`config.mk`:
```
export PLATFORM = asap7
export DESIGN_NAME = display_scan_controller
export DESIGN_NICKNAME = d
export VERILOG_FILES = /design/src/rtl/display_scan_controller.sv
export SDC_FILE = /design/constraint.sdc
export NUM_CORES = 1
export LEC_CHECK = 0
export BUFFER_PORTS_ARGS = -buffer_cell BUFx2_ASAP7_75t_R
export CORE_ASPECT_RATIO = 1.75
export CORE_MARGIN = 3
export CORE_UTILIZATION = 50
export CORNER = WC
export CTS_CLUSTER_SIZE = 20
export DETAILED_ROUTE_END_ITERATION = 8
export PLACE_DENSITY = 0.73
export SYNTH_ARGS = -nofsm -noshare
export SYNTH_HDL_FRONTEND = slang
export SYNTH_SLANG_ARGS = --single-unit
```
`constraint.sdc`:
```
# times in ps, capacitances in fF
create_clock -name CLOCK_50 -period 490 [get_ports CLOCK_50]
set_clock_uncertainty 5 [all_clocks]
set_input_delay 147 -clock CLOCK_50 [delete_from_list [all_inputs] [get_ports CLOCK_50]]
set_output_delay 147 -clock CLOCK_50 [all_outputs]
set_load 5 [all_outputs]
```
`src/rtl/display_scan_controller.sv`:
```
// Multiplexed 7-segment scan controller: one shared BCD decoder, NUM_DIGITS digit enables.
// Words arrive via valid/ready into a shadow register and go live only at a frame boundary.
module display_scan_controller #(
   parameter int NUM_DIGITS = 4,
   parameter int PRESCALE   = 50000
) (
   input  logic                    CLOCK_50,
   input  logic                    RST,
   input  logic                    LOAD_VALID,
   output logic                    LOAD_READY,
   input  logic [4*NUM_DIGITS-1:0] LOAD_DATA,
   input  logic                    BLANK_LZ,
   output logic [3:0]              DIG_CODE,
   output logic [NUM_DIGITS-1:0]   DIG_SEL,
   output logic                    FRAME_DONE
);

   localparam int DW = 4 * NUM_DIGITS;
   localparam int IW = $clog2(NUM_DIGITS);
   localparam int PW = (PRESCALE > 1) ? $clog2(PRESCALE) : 1;

   typedef enum logic {IDLE, SCAN} state_t;

   state_t          state_q, state_d;
   logic [DW-1:0]   shadow_q, shadow_d;
   logic            shadow_full_q, shadow_full_d;
   logic [DW-1:0]   active_q, active_d;
   logic [IW-1:0]   idx_q, idx_d;
   logic [PW-1:0]   pre_q, pre_d;
   logic            frame_done_q, frame_done_d;

   logic            accept;
   logic            slot_end;
   logic            boundary;
   logic [DW-1:0]   shifted;

   always_ff @(posedge CLOCK_50 or posedge RST) begin
      if (RST) begin
         state_q       <= IDLE;
         shadow_q      <= '0;
         shadow_full_q <= 1'b0;
         active_q      <= '0;
         idx_q         <= '0;
         pre_q         <= '0;
         frame_done_q  <= 1'b0;
      end else begin
         state_q       <= state_d;
         shadow_q      <= shadow_d;
         shadow_full_q <= shadow_full_d;
         active_q      <= active_d;
         idx_q         <= idx_d;
         pre_q         <= pre_d;
         frame_done_q  <= frame_done_d;
      end
   end

   always_comb begin
      state_d       = state_q;
      shadow_d      = shadow_q;
      shadow_full_d = shadow_full_q;
      active_d      = active_q;
      idx_d         = idx_q;
      pre_d         = pre_q;
      frame_done_d  = 1'b0;
      accept        = LOAD_VALID & ~shadow_full_q;
      slot_end      = (pre_q == PW'(PRESCALE - 1));
      boundary      = (state_q == SCAN) & slot_end & (idx_q == IW'(NUM_DIGITS - 1));

      case (state_q)
         IDLE: begin
            if (accept) begin
               shadow_d      = LOAD_DATA;
               shadow_full_d = 1'b1;
            end else if (shadow_full_q) begin
               active_d      = shadow_q;
               shadow_full_d = 1'b0;
               idx_d         = '0;
               pre_d         = '0;
               state_d       = SCAN;
            end
         end
         SCAN: begin
            if (slot_end) begin
               pre_d = '0;
               idx_d = (idx_q == IW'(NUM_DIGITS - 1)) ? '0 : idx_q + IW'(1);
            end else begin
               pre_d = pre_q + PW'(1);
            end
            // A word arriving on the boundary edge bypasses the shadow so it is never a frame late.
            if (boundary) begin
               frame_done_d = 1'b1;
               if (shadow_full_q) begin
                  active_d      = shadow_q;
                  shadow_full_d = 1'b0;
               end else if (accept) begin
                  active_d = LOAD_DATA;
               end
            end else if (accept) begin
               shadow_d      = LOAD_DATA;
               shadow_full_d = 1'b1;
            end
         end
         default: state_d = IDLE;
      endcase
   end

   always_comb begin
      DIG_SEL  = '0;
      DIG_CODE = 4'hF;
      shifted  = active_q >> (4 * idx_q);
      if (state_q == SCAN) begin
         DIG_SEL = NUM_DIGITS'(1) << idx_q;
         // Digits idx..ND-1 are all zero exactly when the shifted word is zero.
         if (BLANK_LZ && (idx_q != '0) && (shifted == '0))
            DIG_CODE = 4'hF;
         else
            DIG_CODE = shifted[3:0];
      end
   end

   assign LOAD_READY = ~shadow_full_q;
   assign FRAME_DONE = frame_done_q;

endmodule

```
==> flow_metrics.tcl, run 1 <==
set metrics [dict create \
    asyncSetResetFlopFracSynth_pct 100.0 \
    critical_path_peak_fanout 7 \
    routedLengthm2_um 305 \
    timing.critical_path.slowest_cell_delay_ps 116 \
    ys_types 33 \
    pwr-share-comb_pct 26.1 \
    place_hpwl_um 773.8 \
    path_buf_inv 2 \
    setup_viol 8 \
    grt_pass1_vias 3324 \
    p_clk_share_pct 29.8 \
    drtIter0Drc 77 \
    worst_setup_path_start_kind "register" \
    outcome "finished, violations left" \
    tightest_slew_ps 141.1 \
    horizontal_extent_of_the_die_um 13.27 \
    detail_route.vias_per_cell 6.299 \
    detailedRoute.firstPassIterationCount 3 \
    setup_tns_ps -640.1 \
    io_buffer_count 29 \
    cp.arrival_ps 468 \
    grt_util_all_layers_pct 4.860 \
    path_delay_family "simple AND/OR/NAND/NOR gates" \
    clock_network_latency_to_the_later_pin_of_the_worst_skew_pair_ps 87 \
    insertedDiodeCount 0 \
    yosys_warnings 1 \
    cts.path.max_buffers 2 \
    crit_path_top_delay_cell "DFFASRHQNx1_ASAP7_75t_R" \
    number_of_register_bits_inferred_by_synthesis 53 \
    p_per_area_mw_per_mm2 3579 \
    hold_ws_ps 77.96 \
    power.switching_mw 0.05830 \
    post_drt_wl_per_cell_um 1.861 \
    antenna_left 0 \
    post_route_cells_drive_above_1_share_pct 33.85 \
    violations "negative setup slack" \
    power.internal_mw 0.1424 \
    post_synth_main_area_contributors "DFFASRHQNx1_ASAP7_75t_R (43%), AO21x1_ASAP7_75t_R (8.7%), OR3x1_ASAP7_75t_R (4.9%)" \
    clockRootBuffer "BUFx4_ASAP7_75t_R" \
    dominant_cell_type_by_area_after_synthesis "DFFASRHQNx1_ASAP7_75t_R" \
    placement_rows 46 \
    ff2ff_path_depth 5 \
    die_area_um2 248.6 \
    endpoint_kind "output port" \
    post_layout_minimum_cycle_time_ps 619.8 \
    yosys.cell_count.top_type "DFFASRHQNx1_ASAP7_75t_R" \
    mean_syn_cell_area_um2 0.1334 \
    area_share_of_the_largest_cell_type_after_synthesis_pct 43.40 \
    htreeDepth 2 \
    r2r_setup_slack_ps 12 \
    starting_utilization_of_the_core_area_pct 51.51 \
    ir_worst_vdd_mv 1.309 \
    drc 0 \
    critPathKind "reg -> out" \
    max_cap_viols 0 \
    placed_cell_area_um2 53.63 \
    num-nets-final 468 \
    numClockSinks 53 \
    cts.clk_slew.worst_paths_ps 46 \
    synth_cells 347 \
    area_of_the_mapped_netlist_um2 46.29 \
    core_um2 89.87 \
    min_path_type "in -> async" \
    netSwitchingFraction_pct 28.95 \
    worst_r2r_endpoint "shadow_q[10]" \
    area.growth.synth_to_final_pct 21.58 \
    m4_routed_length_um 80 \
    final_max_tran_viols 0 \
    postSynth.topFlopCell "DFFASRHQNx1_ASAP7_75t_R" \
    yosys-top-cells-count "DFFASRHQNx1_ASAP7_75t_R (53), AO21x1_ASAP7_75t_R (46), INVx1_ASAP7_75t_R (45)" \
    cts-buffers-inserted 5 \
    postLayoutSetupSlackWorst_ps -129.8 \
    grt_start_max_net_pins 36 \
    dr_total_vias 3408 \
    i_o_pins 30 \
    fin_crit_sh_pct 126.5 \
    grt_overflow 0 \
    r2r-start "pre_q[2]" \
    leakagePower_nw 667.1 \
    tritoncts "built" \
    wire_length_of_the_first_global_routing_pass_um 1590 \
    routed_wl_um 1007 \
    worstPathCellList "BUFx6f > AND2x4 > AO211x2 > AND4x2 > AO31x2 > OR3x2 > BUFx6f" \
    layout.cell_area.non_filler_um2 56.28 \
    preCtsSetupSlack_ps -47.64 \
    grt_setup_unrepaired "true" \
    fmaxAchievable_mhz 1613 \
    worst_path_most_repeated_cell "BUFx6f_ASAP7_75t_R" \
    required_arrival_time_at_the_worst_endpoint_ps 338 \
    relSlewSlack_pct 55.92 \
    globalplace.congestion 0.5707 \
    seq_area_frac_synth_pct 43.40 \
    detailroute.wirelength.m3_um 577 \
    p_seq_share_pct 44.1 \
    die_h_um 18.73 \
    finalHoldViolations 0 \
]
[logic make-up (layout without fill, tap and decap cells)]
kind of cell	after synthesis	count (layout)	synth area share, %
buffers and inverters	84	132	11.09
xor gates and xnor gates	1	1	0.3465
and+or+nand+nor	99	101	19.69
other	1	53	0.09449
DFF	53	53	43.40
AOI/OAI and AO/OA	109	109	25.39
[worst max-delay path by stage]
stage	from	end	slack [ps]	cells past startpoint
finish	idx_q[1]	DIG_CODE[2]	-130	7
floorplan	pre_q[0]	shadow_q[10]	-33	7
global placement	BLANK_LZ	DIG_CODE[3]	-45	6
detailed placement	BLANK_LZ	DIG_CODE[2]	-48	6
global route	idx_q[1]	DIG_CODE[2]	-141	7
CTS	idx_q[1]	DIG_CODE[2]	-131	7
[cell type report]
type	count	area (um2)
sequential	53	20.09
tie	53	2.318
timing repair buffer	79	6.444
fill	503	33.59
multi-input combinational	211	21.72
clock inverter	1	0.1021
clock buffer	7	0.8894
tap	92	2.683
inverter	45	2.027
[cells in the final DEF (no fill, tap or decap), drive strengths merged, types with 13 or more instances in the layout]
cell	instances
AO32	19
NOR2	22
OR3	26
TIEHI	53
AO21	47
OA21	21
NAND2	13
DFFASRHQN	53
BUF	86
INV	46
[flip-flops by register name, summed over array words and instances, names as in the netlist]
signal	count
state_q	1
FRAME_DONE	1
shadow_full_q	1
shadow_q	16
idx_q	2
active_q	16
pre_q	16
[layer usage]
metal	vias up	GRT usage [%]	share of wire [%]
M7	-	0	0
M6	0	0	0
M5	0	1.849	4.4
M4	26	1.754	7.9
M3	170	11.53	57
M2	1875	8.176	30
M1	1337	-	-
[timing repair]
item                       4_1_cts  5_1_grt
pin swaps                        5        5
setup endpoints to repair        8       24
gates cloned                     1        2
setup buffers                    4        3
hold buffers                     0        0
gates resized for setup         18       13
[through the flow]
stage               total power, mW  instances  util, %
finish                       0.2014        541    62.62
global route                 0.2082        541    62.62
CTS                          0.2014        536    61.60
detailed placement           0.1428        523    59.67
global placement             0.1425        523    59.67
floorplan                    0.1369        399        -
[power by group through the flow]
| stage | combinational [mW] | clock (mW) | sequential [mW] |
|---|---|---|---|
| 2_1_floorplan | 0.0456 | 0 | 0.0913 |
| 3_3_place_gp | 0.0514 | 0 | 0.0911 |
| 3_5_place_dp | 0.0515 | 0 | 0.0913 |
| 4_1_cts | 0.0519 | 0.0606 | 0.0889 |
| 5_1_grt | 0.0557 | 0.0633 | 0.0892 |
| 6_report | 0.0525 | 0.0600 | 0.0889 |
No activity file was read; power rests on OpenSTA's default activity.
==> run 2, diff against run 1 <==
--- a/config.mk
+++ b/config.mk
@@ -6,13 +6,13 @@
 export NUM_CORES = 1
 export LEC_CHECK = 0
 export BUFFER_PORTS_ARGS = -buffer_cell BUFx2_ASAP7_75t_R
-export CORE_ASPECT_RATIO = 1.75
+export CORE_ASPECT_RATIO = 0.8
 export CORE_MARGIN = 3
 export CORE_UTILIZATION = 50
 export CORNER = WC
 export CTS_CLUSTER_SIZE = 20
 export DETAILED_ROUTE_END_ITERATION = 8
-export PLACE_DENSITY = 0.73
+export PLACE_DENSITY = 0.7
 export SYNTH_ARGS = -nofsm -noshare
 export SYNTH_HDL_FRONTEND = slang
 export SYNTH_SLANG_ARGS = --single-unit
==> constraint.sdc (replaced) <==
# times in ps, capacitances in fF
create_clock -name CLOCK_50 -period 668 [get_ports CLOCK_50]
set_clock_uncertainty 5 [all_clocks]
set_input_delay 200.4 -clock CLOCK_50 [delete_from_list [all_inputs] [get_ports CLOCK_50]]
set_output_delay 200.4 -clock CLOCK_50 [all_outputs]
set_load 5 [all_outputs]
==> run 2 against run 1 <==
Net effect: the run still ends with negative setup slack unresolved; final area shrank 8.3%; critical path depth is the same; final cell count shrank 13%; flip-flop and latch count is the same; clock power shrank 26%; largest cell class unchanged.
==> flow_metrics.tcl, run 2 (synthesis gave the netlist of run 1 again) <==
set metrics [dict create \
    outcome "finished, violations left" \
    violations "negative setup slack" \
    cts.clk_slew.worst_paths_ps 44 \
    worstPathCellList "BUFx3 > NOR2x1 > OA211x2 > OA21x2 > AO31x2 > OR3x1 > BUFx3" \
    die_area_um2 244.8 \
    worst_setup_path_start_kind "register" \
    starting_utilization_of_the_core_area_pct 53.45 \
    globalplace.congestion 0.5669 \
    path_delay_family "compound AO/OA/AOI/OAI gates" \
    wire_length_of_the_first_global_routing_pass_um 1506 \
    final_max_tran_viols 0 \
    holdPathStages 1 \
    path_buf_inv 2 \
    routedLengthm2_um 400 \
    critical_path_peak_fanout 5 \
    fmaxAchievable_mhz 1472 \
    tightest_slew_ps 210.0 \
    worst_path_most_repeated_cell "BUFx3_ASAP7_75t_R" \
    clock_network_latency_to_the_later_pin_of_the_worst_skew_pair_ps 85 \
    routed_wl_um 957 \
    critPathKind "reg -> out" \
    grt_pass1_vias 2958 \
    antenna_left 0 \
    detailroute.wirelength.m3_um 411 \
    m4_routed_length_um 110 \
    drtIter0Drc 88 \
    ff2ff_path_depth 5 \
    min_path_type "reg -> reg" \
    place_hpwl_um 687.8 \
    critical_path.startpoint "idx_q[1]" \
    grt_util_all_layers_pct 4.626 \
    fin_crit_sh_pct 101.7 \
    relSlewSlack_pct 34.38 \
    grt_setup_unrepaired "true" \
    r2r-start "pre_q[0]" \
    max_cap_viols 0 \
    ir_worst_vdd_mv 1.477 \
    postLayoutSetupSlackWorst_ps -11.24 \
    layout.filler_cells 485 \
    i_o_pins 30 \
    post_layout_minimum_cycle_time_ps 679.2 \
    hp-start "pre_q[6]" \
    placedCellCount 458 \
    tritoncts "built" \
    post_route_cells_drive_above_1_share_pct 26.46 \
    core_um2 86.61 \
    final-instance-count-excl-fill 472 \
    insertedDiodeCount 0 \
    die_h_um 14.61 \
    timing.critical_path.slowest_cell_delay_ps 117 \
    grt_overflow 0 \
    detail_route.vias_per_cell 6.958 \
    placement_rows 30 \
    grt_start_max_net_pins 32 \
    leakagePower_nw 565.0 \
    p_per_area_mw_per_mm2 2867 \
    post_drt_wl_per_cell_um 2.028 \
    num-nets-final 431 \
    reg.largest.list "active_q: 16 flops, pre_q: 16 flops, shadow_q: 16 flops" \
    cp.depth 7 \
    endpoint_kind "output port" \
    detailedRoute.firstPassIterationCount 4 \
    cts.path.max_buffers 2 \
    horizontal_extent_of_the_die_um 16.76 \
    layout_common_cells "DFFASRHQNx1_ASAP7_75t_R (53), TIEHIx1_ASAP7_75t_R (53), AO21x1_ASAP7_75t_R (46)" \
    crit_path_top_delay_cell "DFFASRHQNx1_ASAP7_75t_R" \
    io_buffer_count 29 \
    dr_total_vias 3284 \
    numClockSinks 53 \
    post-route-util_pct 59.58 \
    finalHoldViolations 0 \
    setup_viol 2 \
    cp.arrival_ps 474 \
    clockRootBuffer "BUFx4_ASAP7_75t_R" \
    htreeDepth 2 \
    cts-buffers-inserted 5 \
    drc 0 \
    area.growth.synth_to_final_pct 11.47 \
    required_arrival_time_at_the_worst_endpoint_ps 463 \
]
-- run 2: report_power, final --
part           total [mW]  switching (mW)  internal (mW)  leakage [nW]
Sequential         0.0654         0.00243         0.0628           114
Clock              0.0444          0.0228         0.0216          17.7
Combinational      0.0382          0.0166         0.0212           433
-- run 2: worst reg2reg max path, stage delays in order (launching register included) --
cell	delay, ps
DFFASRHQNx1_ASAP7_75t_R	134
OR4x2_ASAP7_75t_R	99
OR5x2_ASAP7_75t_R	100
OR3x1_ASAP7_75t_R	63
NAND2x2_ASAP7_75t_R	67
OA21x2_ASAP7_75t_R	61
-- run 2: cell type report --
class                           instances  area (um2)  area share [%]
Timing Repair Buffer                   44       3.412           6.612
Inverter                               45       1.997           3.871
Tie cell                               53       2.318           4.493
Sequential cell                        53       20.09           38.94
Multi-Input combinational cell        209       21.04           40.77
Tap cell                               60       1.750           3.391
Clock buffer                            8      0.9914           1.921
-- run 2: path summary, 6_finish.rpt --
kind | endpoint | slack, ps
setup / recovery | DIG_CODE[2] | -11
setup reg to reg | shadow_q[10] | 113
min in group asynchronous | pre_q[3] | 152
max in group asynchronous | FRAME_DONE | 347
hold / removal | pre_q[6] | 104
hold reg to reg | pre_q[6] | 104
-- run 2: what timing repair did --
action                     CTS  global route
pin swaps                    5             1
gates cloned                 1             0
hold buffers                 0             0
setup buffers                4             1
resized for setup            6             2
setup endpoints to repair    4             4
-- run 2: per-stage QoR --
stage / instance area, um2 / setup TNS (ps) / hold slack (ps) / setup slack [ps] / total power [mW]
floorplan: 48.57 / 0 / 96.72 / 78.08 / 0.1005
global placement: 50.04 / 0 / 102.1 / 28.50 / 0.1047
detailed placement: 50.04 / 0 / 103.2 / 27.43 / 0.1050
CTS: 51.50 / -22.63 / 102.7 / -11.49 / 0.1483
global route: 51.60 / -63.32 / 106.7 / -23.56 / 0.1528
finish: 51.60 / -22.34 / 103.8 / -11.24 / 0.1479
-- run 2: per-layer routing --
layer	track usage (%)	share of wire (%)	vias up
M2	11.55	42	1789
M7	0	0	-
M6	0	0	0
M1	-	-	1261
M5	1.386	3.7	0
M3	8.005	43	209
M4	1.649	11	25
